File: config.mk
export PLATFORM = ihp-sg13g2
export DESIGN_NAME = station_display_scheduler
export DESIGN_NICKNAME = d
export VERILOG_FILES = /design/src/rtl/station_display_scheduler.sv
export SDC_FILE = /design/constraint.sdc
export NUM_CORES = 1
export LEC_CHECK = 0
export BUFFER_PORTS_ARGS = -buffer_cell sg13g2_buf_2
export CAP_MARGIN = 20
export CORE_MARGIN = 24
export CORE_UTILIZATION = 47
export DETAILED_ROUTE_END_ITERATION = 10
export PLACE_DENSITY = 0.81
export SKIP_CTS_REPAIR_TIMING = 1
export SLEW_MARGIN = 40
export SYNTH_ARGS = -nofsm -noshare
export SYNTH_HDL_FRONTEND = slang
export SYNTH_SLANG_ARGS = --single-unit
export TNS_END_PERCENT = 10
File: constraint.sdc
create_clock -name CLK -period 1.24 [get_ports CLK]
set_input_delay 0.062 -clock CLK [delete_from_list [all_inputs] [get_ports CLK]]
set_output_delay 0.062 -clock CLK [all_outputs]
set_load 0.01 [all_outputs]
File: src/rtl/station_display_scheduler.sv
// Station display scheduler: round-robin sharing of one SSegDriver between
// NUM_STN station sensors. A winning station's temperature is latched, the
// driver is enabled until it reports a conversion, held for a fixed dwell,
// then dropped for a fixed gap before the next station is considered.
module station_display_scheduler #(
  parameter int NUM_STN     = 4,
  parameter int DWELL_CYC   = 100,
  parameter int GAP_CYC     = 4,
  parameter int TIMEOUT_CYC = 200
) (
  input  logic                   CLK,
  input  logic                   RESETn,
  input  logic [NUM_STN-1:0]     stn_req,
  input  logic [12*NUM_STN-1:0]  stn_temp,
  input  logic                   drv_display,
  output logic                   drv_enable,
  output logic [11:0]            drv_temp,
  output logic [NUM_STN-1:0]     grant,
  output logic [2:0]             active_id,
  output logic                   busy,
  output logic                   timeout_err
);

  localparam int MAX_AB  = (DWELL_CYC > GAP_CYC) ? DWELL_CYC : GAP_CYC;
  localparam int MAX_CYC = (MAX_AB > TIMEOUT_CYC) ? MAX_AB : TIMEOUT_CYC;
  localparam int CNT_W   = $clog2(MAX_CYC) + 1;

  localparam logic [CNT_W-1:0] TIMEOUT_LAST = CNT_W'(TIMEOUT_CYC - 1);
  localparam logic [CNT_W-1:0] DWELL_LAST   = CNT_W'(DWELL_CYC - 1);
  localparam logic [CNT_W-1:0] GAP_LAST     = CNT_W'(GAP_CYC - 1);
  localparam logic [2:0]       LAST_ID      = 3'(NUM_STN - 1);

  typedef enum logic [2:0] {IDLE, LATCH, ENABLE, DWELL, GAP} state_t;

  state_t             stateReg, stateNext;
  logic [CNT_W-1:0]   cntReg, cntNext;
  logic [2:0]         rrPtrReg, rrPtrNext;
  logic [NUM_STN-1:0] grantReg, grantNext;
  logic [2:0]         activeIdReg, activeIdNext;
  logic [11:0]        drvTempReg, drvTempNext;
  logic               drvEnableReg, drvEnableNext;
  logic               busyReg, busyNext;
  logic               timeoutReg, timeoutNext;

  // Requests and temperatures padded to 8 stations so a 3-bit index is always in range.
  logic [7:0]  reqPad;
  logic [11:0] tempArr [8];

  assign reqPad = 8'(stn_req);

  generate
    for (genvar gi = 0; gi < 8; gi++) begin : g_unpack
      if (gi < NUM_STN) begin : g_real
        assign tempArr[gi] = stn_temp[12*gi +: 12];
      end else begin : g_pad
        assign tempArr[gi] = 12'd0;
      end
    end
  endgenerate

  // Candidate k is the station k places above the round-robin pointer, with wrap.
  logic [2:0]         candIdx [NUM_STN];
  logic [NUM_STN-1:0] candHit;

  generate
    for (genvar gi = 0; gi < NUM_STN; gi++) begin : g_cand
      logic [3:0] sum;
      assign sum          = {1'b0, rrPtrReg} + 4'(gi);
      assign candIdx[gi]  = (sum >= 4'(NUM_STN)) ? 3'(sum - 4'(NUM_STN)) : sum[2:0];
      assign candHit[gi]  = reqPad[candIdx[gi]];
    end
  endgenerate

  logic               winHit;
  logic [2:0]         winIdx;
  logic [NUM_STN-1:0] winGrant;

  // Pick the nearest requesting candidate; scanning downward lets the lowest offset win.
  always_comb begin
    winHit = 1'b0;
    winIdx = 3'd0;
    for (int k = NUM_STN - 1; k >= 0; k--) begin
      if (candHit[k]) begin
        winHit = 1'b1;
        winIdx = candIdx[k];
      end
    end
    winGrant = NUM_STN'(1) << winIdx;
  end

  // Next-state and next-output decode; every output is registered from these.
  always_comb begin
    stateNext    = stateReg;
    cntNext      = cntReg;
    rrPtrNext    = rrPtrReg;
    grantNext    = grantReg;
    activeIdNext = activeIdReg;
    drvTempNext  = drvTempReg;
    timeoutNext  = 1'b0;

    case (stateReg)
      IDLE: begin
        if (winHit) begin
          grantNext    = winGrant;
          activeIdNext = winIdx;
          cntNext      = '0;
          stateNext    = LATCH;
        end
      end
      LATCH: begin
        drvTempNext = tempArr[activeIdReg];
        cntNext     = '0;
        stateNext   = ENABLE;
      end
      ENABLE: begin
        // A display arriving on the last allowed cycle still wins over the timeout.
        if (drv_display) begin
          cntNext   = '0;
          stateNext = DWELL;
        end else if (cntReg == TIMEOUT_LAST) begin
          timeoutNext = 1'b1;
          cntNext     = '0;
          stateNext   = GAP;
        end else begin
          cntNext = cntReg + 1'b1;
        end
      end
      DWELL: begin
        if (cntReg == DWELL_LAST) begin
          cntNext   = '0;
          stateNext = GAP;
        end else begin
          cntNext = cntReg + 1'b1;
        end
      end
      GAP: begin
        if (cntReg == GAP_LAST) begin
          cntNext      = '0;
          grantNext    = '0;
          activeIdNext = 3'd0;
          rrPtrNext    = (activeIdReg == LAST_ID) ? 3'd0 : activeIdReg + 3'd1;
          stateNext    = IDLE;
        end else begin
          cntNext = cntReg + 1'b1;
        end
      end
      default: begin
        cntNext   = '0;
        stateNext = IDLE;
      end
    endcase

    drvEnableNext = (stateNext == ENABLE) || (stateNext == DWELL);
    busyNext      = (stateNext != IDLE);
  end

  // State and output registers; reset clears everything immediately, even mid-service.
  always_ff @(posedge CLK or negedge RESETn) begin
    if (!RESETn) begin
      stateReg     <= IDLE;
      cntReg       <= '0;
      rrPtrReg     <= 3'd0;
      grantReg     <= '0;
      activeIdReg  <= 3'd0;
      drvTempReg   <= 12'd0;
      drvEnableReg <= 1'b0;
      busyReg      <= 1'b0;
      timeoutReg   <= 1'b0;
    end else begin
      stateReg     <= stateNext;
      cntReg       <= cntNext;
      rrPtrReg     <= rrPtrNext;
      grantReg     <= grantNext;
      activeIdReg  <= activeIdNext;
      drvTempReg   <= drvTempNext;
      drvEnableReg <= drvEnableNext;
      busyReg      <= busyNext;
      timeoutReg   <= timeoutNext;
    end
  end

  assign drv_enable  = drvEnableReg;
  assign drv_temp    = drvTempReg;
  assign grant       = grantReg;
  assign active_id   = activeIdReg;
  assign busy        = busyReg;
  assign timeout_err = timeoutReg;

endmodule

# After elaboration in Yosys (flattened, before gate mapping)

Cells that the tools add are included.

Logic and storage cells: 92
Output and inout port bits: 22
Bits of input ports: 55
Register bits: 37

$lt $le $gt $ge: 9
Multiplexer cells: 45
Equality and inequality tests: 12
Bitwise logic cells: 1
$add $sub $neg: 9
Shifts and indexed selects: 1
Reductions and logical operators: 6

Operator list:

| kind                  | number |
|---|---|
| $mux W3               | 16 |
| $mux W9               | 5 |
| $bmux W12 S3          | 1 |
| $pmux W9 S4           | 1 |
| $mux W12              | 2 |
| $lt A3 B4 Y1 const B  | 4 |
| $eq A3 B2 Y1 const B  | 5 |
| $pmux W3 S5           | 1 |
| $bmux W1 S3           | 4 |
| $ge A4 B3 Y1 const B  | 3 |
| $sub A3 B3 Y3 const B | 4 |
| $mux W1               | 11 |
| $add A9 B1 Y9 const B | 1 |
| $eq A9 B2 Y1 const B  | 1 |
| $eq A9 B7 Y1 const B  | 1 |
| $eq A9 B8 Y1 const B  | 1 |
| $add A3 B2 Y4 const B | 2 |
| $mux W4               | 2 |
| $pmux W4 S2           | 1 |
| $pmux W3 S2           | 1 |
| $add A3 B1 Y4 const B | 1 |
| $ge A4 B4 Y1 const B  | 1 |
| $ne A2 B2 Y1 const B  | 2 |
| $not A3 Y4            | 1 |
| 11 further kinds      | 11 |

# Depth between registers and ports, before layout

Gate-level depths: netlist (run 1).

Depth in word-level cells: 13
Gate-level depth with buffers: 7
Depth with buffers taken out: 5

# Worst setup path after synthesis (run 1)

Ideal clock, no wire load.

Path type: register to register
From: reg rrPtrReg[0]
To: reg cntReg[6]
Buffers on the path: 2
Arrival: 1,069 ps
Period minus slack after synthesis: 1,208 ps
Data required time: 1,102 ps
Cell stages (with the launch flop): 8
Library setup time: 138 ps
Slack: 32 ps
Path through: dfrbpq_1 buf_16 or2_1 a21o_1 a221oi_1 buf_4 a21oi_1 a221oi_1

Cells in the longest elaborated chain, start to end: 10
Elaborated cells on any way between the ends: 28
Those cells by class: add/sub: 7; order compare: 4; eq/ne: 1; mux: 16

RTL lines:

| element                                              | line | text |
|---|---|---|
| start: declaration                                   | 37   | `logic [2:0] rrPtrReg, rrPtrNext;` |
| start signal: assignment                             | 172  | `rrPtrReg <= rrPtrNext;` |
| $add A3 B2 Y4                                        | 68   | `assign sum = {1'b0, rrPtrReg} + 4'(gi);` |
| $ge A4 B3 Y1 / $sub A3 B3 Y3 (equally long branches) | 69   | `assign candIdx[gi] = (sum >= 4'(NUM_STN)) ? 3'(sum - 4'(NUM_STN)) : sum[2:0];` |
| $mux W3                                              | 69   |  |
| $bmux W1 S3                                          | 70   | `assign candHit[gi] = reqPad[candIdx[gi]];` |
| $mux W1 (implied by the code)                        | 70   |  |
| $mux W1 (3 in series)                                | 83   | `if (candHit[k]) begin` |
| $mux W1 *                                            | 83   |  |
| $ne A2 B2 Y1 (no line) *                             | n/a  |  |
| end signal: assignment                               | 171  | `cntReg <= cntNext;` |
| end: declaration                                     | 36   | `logic [CNT_W-1:0] cntReg, cntNext;` |

Mark *: on every way between the ends. The rest lies on a longest branch, timed or not. The select of a mux whose other input is x is not followed.
A chain may end at the register's enable or synchronous reset.

# Worst setup path in the final report (run 1)

From: reg rrPtrReg[0]
To: reg cntReg[2]

Same word-level chain as after synthesis.

==> results by group, run 1 <==
Synth
  • Mean area per synthesized cell: roughly 18 sq um
  • Dominant cells by area after synthesis: dfrbpq_1 (43%), mux4_1 (11%), mux2_1 (7.7%), nor2b_1 (3.9%), o21ai_1 (3.4%)
  • Syn_nets: between 200 and 300
  • Yosys Warn Count: 1
  • Post-synthesis sequential area ratio: a little over two fifths
  • Mapped Area: 4000 sq um
  • Area leader, netlist: dfrbpq_1
  • Synth Register Bits: 35
  • Synthesized instance count: 219
  • Synth cell types: 33
  • Post-synth top area share: 42.9%

Final layout
  • Non-filler cells, final: about 330
  • Diode count: 0
  • Most frequent cells in the layout: buf_2 (78), dfrbpq_1 (34), buf_1 (26)
  • Final nets: 380
  • Design area: 5000 sq um
  • Share of layout cells above drive strength 1: 31.1%
  • Synth-to-layout area growth: 25.0%
  • Post-layout util: a little over three fifths
  • Most common library cell in the layout ignoring fill and taps: buf_2

GRT
  • GRT Metal4 Usage: 0%
  • Antenna violations before repair: 0
  • Global route total overflow: 0
  • Global routing usage on Metal3: between 10% and 20%
  • GRT Overall Usage: between 6 and 7%
  • Largest net degree at the start of global routing: 9
  • Vias in the first global route: about 2.0k
  • Busiest grt layer: Metal2
  • First-pass GRT wire length: 14000 um
  • Routing usage on Metal2: 16.2%

Outcome
  • Outcome: finished, final reports clean

Worst setup path
  • Crit-path slowest cell: dfrbpq_2
  • Levels on crit path: 7
  • Worst R2R Setup Slack: 0.04 ns
  • Worst path cell trace: buf_8, and2_1, nand2b_1, a221oi_1, buf_4, mux2_2, nor3_2
  • Crit path launch type: flop
  • Worst R2R Start: rrPtrReg[0]$_DFFE_PN0P_
  • Worst path bufs/invs: 2
  • FF-to-FF path depth: 7
  • Critical Path RT: 1.34 ns
  • Reg-to-reg endpoint: cntReg[2]$_DFFE_PN0P_
  • Delay-heaviest family, CP: buffers and inverters
  • Crit end category: flop
  • Worst Setup Path Type: flop to flop
  • Maximum fanout along the worst path: 8
  • Arrival time worst endpoint: 1.31 ns
  • Largest stage delay on the critical path: 0.23 ns

STA
  • Unrepaired setup endpoints after global routing: true
  • Final count of hold timing violations: 0
  • Max-fanout violation count: 0
  • Pins Over Slew Limit: 0
  • Period minus WS final: 1.20 ns
  • Worst-Margin Slew: 0.239 ns
  • Final setup fails: 0
  • Tcrit/Tclk final: between 90% and 100%
  • Setup_tns: 0 ns
  • Slew headroom: 90.5%
  • Final Skew: 0.00965 ns
  • Fmax: 832 MHz

Die
  • Die Height: roughly 140 um
  • Die W: 140 um
  • Tap cells: 0
  • Core area: 8010 sq um
  • Row Count: 23
  • Die area: approximately 20000 sq um
  • Ports: 77
  • Initial Util: 49.9%

Drt
  • Routed wire length: 9290 um
  • DR iter-0 viols: 149
  • Drt wl/cell: 28.3 um
  • Vias/cell: 6.09
  • DRC: 0
  • Drt first pass iters: 4
  • Total number of vias: 1999
  • Antenna-violating nets left: 0

Clocking
  • Clk buf depth: 2
  • CTS tree: done
  • H-tree Lvls: 3
  • Clock latency on the worst-skew pair: ~0.22 ns
  • Worst-path clk slew: 0.05 ns
  • CTS Sinks: 35
  • Num CTS Buffers: 9
  • Root Buffer: buf_4

Power and ir drop
  • P_leak: 216 nW
  • Peak supply drop: 0.00596 V
  • PD cells: slightly below 900 nW/um^2

Place
  • Cell area after placement: around 4800 sq um
  • Gpl congestion: 0.607
  • Input/output buffers: 75
  • Detail Placement HPWL: 7600 um
  • Total placed cells including tap cells: 312

Run
  • Max_cap viols: 0

Min path
  • Hold Crit Class: input pin to async pin
synth_stat cells, drive strengths merged:
library cell,instances
a21o,8
a21oi,14
a221oi,3
a22oi,5
and2,7
and3,3
and4,2
buf,12
dfrbpq,35
inv,9
mux2,19
mux4,12
nand2,10
nand2b,11
nand3,5
nand4,1
nor2,14
nor2b,17
nor3,5
nor4,6
o21ai,15
or2,2
or3,1
or4,1
tielo,1
xnor2,1
registers in the layout, summed over array words and instances (netlist names):
signal	count
timeout_err	1
drv_temp	12
grant	4
cntReg	9
busy	1
stateReg	2
active_id	2
rrPtrReg	3
drv_enable	1
area by class of cell:
| cell class | instances | area (sq um) |
|---|---|---|
| clock buffer | 9 | 131 |
| clock inverter | 5 | 27.2 |
| fill | 431 | 3010 |
| inverter | 9 | 49.0 |
| multi-input combinational | 162 | 2110 |
| sequential | 35 | 1720 |
| tie | 1 | 7.26 |
| timing repair buffer | 107 | 958 |
logic make-up after synthesis:
| group | synth area share, % |
|---|---|
| AND/OR/NAND/NOR | 20.0 |
| other | 0.181 |
| flip-flops | 42.9 |
| buffers and inverters | 4.90 |
| XOR/XNOR | 0.363 |
| multiplexers | 20.1 |
| AO/OA/AOI/OAI | 11.6 |
stage by stage:
step                      total power, mW  hold WS (ns)  setup slack [ns]
final                                4.34        0.0796            0.0376
after global routing                 4.57        0.0692           -0.0397
after CTS                            4.34        0.0790          -0.00749
after detailed placement             3.77         0.296         -0.000627
after global placement               3.72         0.295            0.0371
after floorplan                      3.21         0.159            0.0325
where the power goes:
group / internal (mW) / switching, mW
clock: 0.278 / 0.282
sequential: 2.01 / 0.142
combinational: 0.918 / 0.708
total: 3.20 / 1.13
layer usage:
| metal | routed length, um | part of all wire [%] |
|---|---|---|
| Metal3 | 4230 | 45 |
| Metal4 | 145 | 1.6 |
| Metal2 | 4920 | 53 |
| Metal5 | 0 | 0 |
worst max path at each step:
| stage | start | endpoint | slack, ns |
|---|---|---|---|
| 2_1_floorplan | rrPtrReg[0]$_DFFE_PN0P_ | cntReg[6]$_DFFE_PN0P_ | 0.03 |
| 3_3_place_gp | rrPtrReg[0]$_DFFE_PN0P_ | cntReg[2]$_DFFE_PN0P_ | 0.04 |
| 3_5_place_dp | rrPtrReg[0]$_DFFE_PN0P_ | cntReg[2]$_DFFE_PN0P_ | -0.0006 |
| 4_1_cts | rrPtrReg[0]$_DFFE_PN0P_ | cntReg[2]$_DFFE_PN0P_ | -0.007 |
| 5_1_grt | rrPtrReg[0]$_DFFE_PN0P_ | cntReg[2]$_DFFE_PN0P_ | -0.04 |
| 6_report | rrPtrReg[0]$_DFFE_PN0P_ | cntReg[2]$_DFFE_PN0P_ | 0.04 |
No activity file was read; power rests on OpenSTA's default activity.
==> run 2: changes to the inputs <==
CORE_ASPECT_RATIO = 1.75   (was default)
==> results by group, run 2 (synthesized netlist as in run 1, its figures left out) <==
Power and ir drop
  • Internal power: 3.21 mW
  • Switching share of power: 25.5%
  • Clock Power Share: 12.7%
  • PD cells: approximately 860 nW/um^2
  • Seq pwr share: between 40% and 50%
  • Combinational power share: a little under two fifths
  • Tot Pwr: 4.31 mW
  • Reported net switching power: 1.10 mW
  • Peak supply drop: roughly 0.0044 V
  • P_leak: 228 nW

STA
  • Period minus WS final: 1.19 ns
  • Tcrit/Tclk final: a little over nine tenths
  • Pins Over Slew Limit: 0
  • Fmax: between 800 and 900 MHz
  • Final setup fails: 0
  • Setup_tns: 0 ns
  • Min Hold Slack: 0.0761 ns
  • Final Skew: 0.00734 ns
  • Max-fanout violation count: 0
  • Worst-Margin Slew: around 0.27 ns
  • Slew headroom: 89.4%
  • Final count of hold timing violations: 0
  • Unrepaired setup endpoints after global routing: true

Final layout
  • Max FFs per register: 12
  • Final nets: about 380
  • Most frequent cells in the layout: buf_2 (82), dfrbpq_1 (33), buf_1 (27)
  • # fillers: between 400 and 500
  • Share of layout cells above drive strength 1: 31.4%
  • Synth-to-layout area growth: 25.1%
  • Diode count: 0
  • Most common library cell in the layout ignoring fill and taps: buf_2

GRT
  • First-pass GRT wire length: roughly 14000 um
  • Global route total overflow: 0
  • Vias in the first global route: about 1.9k
  • Largest net degree at the start of global routing: 9
  • Antenna violations before repair: 0
  • GRT Overall Usage: 6.58%

Place
  • Gpl congestion: 0.593
  • Detail Placement HPWL: 7810 um
  • Input/output buffers: 75

Worst setup path
  • Worst path bufs/invs: 2
  • Reg-to-reg endpoint: cntReg[5]$_DFFE_PN0P_
  • Crit end category: flop
  • Delay-heaviest family, CP: simple AND/OR/NAND/NOR gates
  • Largest stage delay on the critical path: 0.22 ns
  • Crit path launch type: flop
  • Worst R2R Setup Slack: 0.05 ns
  • Critical Path RT: 1.33 ns
  • Worst path cell trace: mux2_2, nand2b_1, a221oi_1, buf_2, buf_1, nor4_2, nor4_1
  • Worst Setup Path Type: flop to flop
  • Arrival time worst endpoint: 1.28 ns
  • Crit-path slowest cell: dfrbpq_2
  • Maximum fanout along the worst path: 8
  • Worst R2R Start: rrPtrReg[0]$_DFFE_PN0P_
  • FF-to-FF path depth: 7

Clocking
  • Clk buf depth: 2
  • CTS tree: done
  • Root Buffer: buf_4
  • H-tree Lvls: 3
  • Worst-path clk slew: 0.04 ns
  • CTS Sinks: 35
  • Clock latency on the worst-skew pair: 0.23 ns
  • Num CTS Buffers: 9

Drt
  • Antenna-violating nets left: 0
  • Drt first pass iters: 5
  • DRC: 0
  • Metal4 wire len: 410 um
  • Total number of vias: 2011
  • Drt wl/cell: about 28 um
  • Highest routed layer: Metal4
  • DR iter-0 viols: 127
  • Routed wire length: 9340 um
  • Vias/cell: slightly above 6
  • Metal2 WL: 5500 um
  • Routed wl Metal3: 3430 um

Run
  • Max_cap viols: 0

Die
  • Row Count: 31
  • Ports: 77
  • Die Height: approximately 170 um
  • Tap cells: 0
  • Initial Util: 49.1%
  • Die area: between 20000 and 25000 sq um
  • Core area: 8160 sq um
  • Die W: around 120 um

Outcome
  • Outcome: finished, final reports clean

Min path
  • Hold Crit Class: input pin to async pin
run 2: cell count changes in the layout (fill, tap and decap cells not counted), sizes merged:
cell / before / now
buf: 116 / 119
run 2: how the worst max path moves through the flow:
stage,start,endpoint,slack [ns],cells past startpoint
2_1_floorplan,rrPtrReg[0]$_DFFE_PN0P_,cntReg[6]$_DFFE_PN0P_,0.03,7
3_3_place_gp,rrPtrReg[0]$_DFFE_PN0P_,cntReg[1]$_DFFE_PN0P_,0.09,7
3_5_place_dp,rrPtrReg[0]$_DFFE_PN0P_,cntReg[2]$_DFFE_PN0P_,0.02,6
4_1_cts,rrPtrReg[0]$_DFFE_PN0P_,cntReg[2]$_DFFE_PN0P_,-0.03,6
5_1_grt,rrPtrReg[0]$_DFFE_PN0P_,cntReg[5]$_DFFE_PN0P_,-0.03,7
6_report,rrPtrReg[0]$_DFFE_PN0P_,cntReg[5]$_DFFE_PN0P_,0.05,7
run 2: power groups by stage:
stage	Combinational (mW)	Clock (mW)	Sequential [mW]
5_1_grt	1.76	0.616	2.17
3_3_place_gp	1.58	0	2.14
2_1_floorplan	1.01	0	2.19
4_1_cts	1.62	0.563	2.15
6_report	1.62	0.547	2.15
3_5_place_dp	1.60	0	2.16
run 2: metal layers:
layer | global-route usage, % | up-vias
Metal3 | 7.83 | 74
Metal2 | 19.9 | 882
Metal1 | - | 1055
Metal4 | 0.142 | 0
Metal5 | 0 | -
run 2: stage by stage:
| stage | instances | util (%) | area, sq um | setup WS (ns) |
|---|---|---|---|---|
| final | 331 | 61.4 | 5000 | 0.0516 |
| after global routing | 331 | 61.4 | 5000 | -0.0294 |
| after CTS | 329 | 60.8 | 4960 | -0.0345 |
| after detailed placement | 315 | 58.9 | 4800 | 0.0203 |
| after global placement | 315 | 58.9 | 4800 | 0.0910 |
| after floorplan | 219 | - | 4000 | 0.0325 |
run 2: final cells by class:
type	instances	area (sq um)	share of cell area [%]
multi-input cells	162	2110	42.1
flip-flops and latches	35	1720	34.3
repair buffers	110	963	19.3
clock buffers	9	131	2.61
inverters	9	49.0	0.979
clock inverters	5	27.2	0.544
tie cells	1	7.26	0.145
==> run 3: changes to the inputs <==
CORE_MARGIN = 25   (was 24)
==> results by group, run 3 (synthesized netlist as in run 1, its figures left out) <==
Power and ir drop
  • Reported net switching power: between 1 and 1.5 mW
  • Switching share of power: 25.5%
  • Clock Power Share: 12.6%
  • PD cells: 858 nW/um^2
  • P_leak: roughly 220 nW
  • Tot Pwr: 4.32 mW
  • Seq pwr share: 49.5%
  • Peak supply drop: 0.00567 V
  • Internal power: 3.22 mW
  • Combinational power share: 37.9%

Die
  • Die Height: 172 um
  • Tap cells: 0
  • Row Count: 31
  • Die area: 20600 sq um
  • Ports: 77
  • Initial Util: between 40% and 50%
  • Die W: 120 um
  • Core area: 8100 sq um

Place
  • Dpl ws: -0.0514 ns
  • Gpl congestion: between 0.6 and 0.7
  • Input/output buffers: 75
  • Detail Placement HPWL: 8120 um

STA
  • Unrepaired setup endpoints after global routing: true
  • Final worst slack: about 0.034 ns
  • Fmax: 829 MHz
  • Final setup fails: 0
  • Max-fanout violation count: 0
  • Slew headroom: 89.7%
  • Setup_tns: 0 ns
  • Pins Over Slew Limit: 0
  • Final Skew: 0.00720 ns
  • Final count of hold timing violations: 0
  • Worst-Margin Slew: 0.259 ns
  • Tcrit/Tclk final: 97.3%
  • Period minus WS final: 1.21 ns

Drt
  • Routed wire length: 9600 um
  • Vias/cell: 6.31
  • Routed wl Metal3: 3660 um
  • DR iter-0 viols: 136
  • Drt wl/cell: between 20 and 30 um
  • Metal4 wire len: 409 um
  • Antenna-violating nets left: 0
  • DRC: 0
  • Metal2 WL: 5530 um
  • Total number of vias: 2125
  • Drt first pass iters: 4

Worst setup path
  • Maximum fanout along the worst path: 7
  • Worst path cell trace: buf_8, and2_1, nand2b_1, a221oi_1, buf_2, mux2_2, nor3_2
  • Crit path launch type: flop
  • Crit end category: flop
  • Arrival time worst endpoint: around 1.3 ns
  • Crit-path slowest cell: dfrbpq_2
  • Worst Setup Path Type: flop to flop
  • Critical Path RT: 1.34 ns
  • Largest stage delay on the critical path: 0.22 ns
  • Worst R2R Setup Slack: 0.03 ns

GRT
  • Routing usage on Metal2: a little under a fifth
  • Global route total overflow: 0
  • Busiest grt layer: Metal2
  • Global routing usage on Metal3: 8.29%
  • Antenna violations before repair: 0
  • Vias in the first global route: 1976
  • GRT Overall Usage: around 6.5%
  • First-pass GRT wire length: 14000 um
  • GRT Metal4 Usage: 0%
  • Largest net degree at the start of global routing: 9

Clocking
  • H-tree Lvls: 3
  • CTS Sinks: 35
  • Clk buf depth: 2
  • CTS tree: done
  • Worst-path clk slew: 0.04 ns
  • Clock latency on the worst-skew pair: 0.23 ns
  • Num CTS Buffers: 9
  • Root Buffer: buf_4

Final layout
  • Diode count: 0
  • Max FFs per register: 12
  • Most frequent cells in the layout: buf_2 (80), dfrbpq_1 (34), buf_1 (33)
  • Most common library cell in the layout ignoring fill and taps: buf_2
  • Post-layout util: 62.2%
  • Synth-to-layout area growth: 25.9%
  • Share of layout cells above drive strength 1: 30.0%
  • # fillers: 414
  • Final nets: 389

Outcome
  • Outcome: finished, final reports clean

Min path
  • Hold Crit Class: input pin to async pin

Run
  • Max_cap viols: 0
==> run 3: cell types whose count changed in the layout (fill, tap and decap cells not counted), sizes merged <==
cell  before  now
buf      119  125
==> run 3: metal layers <==
| layer | part of all wire (%) | up-vias |
|---|---|---|
| Metal4 | 4.3 | 2 |
| Metal3 | 38 | 86 |
| Metal2 | 58 | 974 |
| Metal1 | - | 1063 |
| Metal5 | 0.021 | - |
==> run 3: power by group through the flow <==
stage	Sequential, mW	Clock [mW]	Combinational (mW)
floorplan	2.19	0	1.01
global placement	2.14	0	1.61
detailed placement	2.16	0	1.64
CTS	2.14	0.557	1.65
global route	2.16	0.609	1.78
finish	2.14	0.546	1.64
==> run 3: stage by stage <==
stage / instance area, sq um / hold slack (ns) / cells
after global placement: 4820 / 0.292 / 319
after CTS: 4980 / 0.0610 / 333
after global routing: 5040 / 0.0452 / 337
after floorplan: 4000 / 0.159 / 219
after detailed placement: 4820 / 0.294 / 319
final: 5040 / 0.0722 / 337
==> run 3: final timing paths <==
path	start	cells after the start	endpoint
max in group asynchronous	RESETn	3	busy$_DFF_PN0_
worst max register to register	rrPtrReg[0]$_DFFE_PN0P_	7	cntReg[2]$_DFFE_PN0P_
worst max-delay path	rrPtrReg[0]$_DFFE_PN0P_	7	cntReg[2]$_DFFE_PN0P_
worst min register to register	grant[1]$_DFFE_PN0P_	2	grant[1]$_DFFE_PN0P_
min in group CLK	drv_display	5	stateReg[0]$_DFF_PN0_
worst min-delay path	RESETn	1	cntReg[3]$_DFFE_PN0P_
==> run 3: layout make-up <==
cell class	count	area, sq um	area share (%)
flip-flops and latches	35	1720	34.1
inverters	9	49.0	0.972
clock buffers	9	131	2.59
repair buffers	116	1020	20.2
clock inverters	5	27.2	0.540
multi-input cells	162	2090	41.5
tie cells	1	7.26	0.144
==> run 3: worst max-delay path, delay by kind of cell, from the launching register on <==
| family | cells | cell delay [ns] |
|---|---|---|
| multiplexers | 1 | 0.19 |
| flip-flops | 1 | 0.22 |
| AO/OA/AOI/OAI | 1 | 0.16 |
| AND/OR/NAND/NOR | 3 | 0.27 |
| buffers and inverters | 2 | 0.24 |
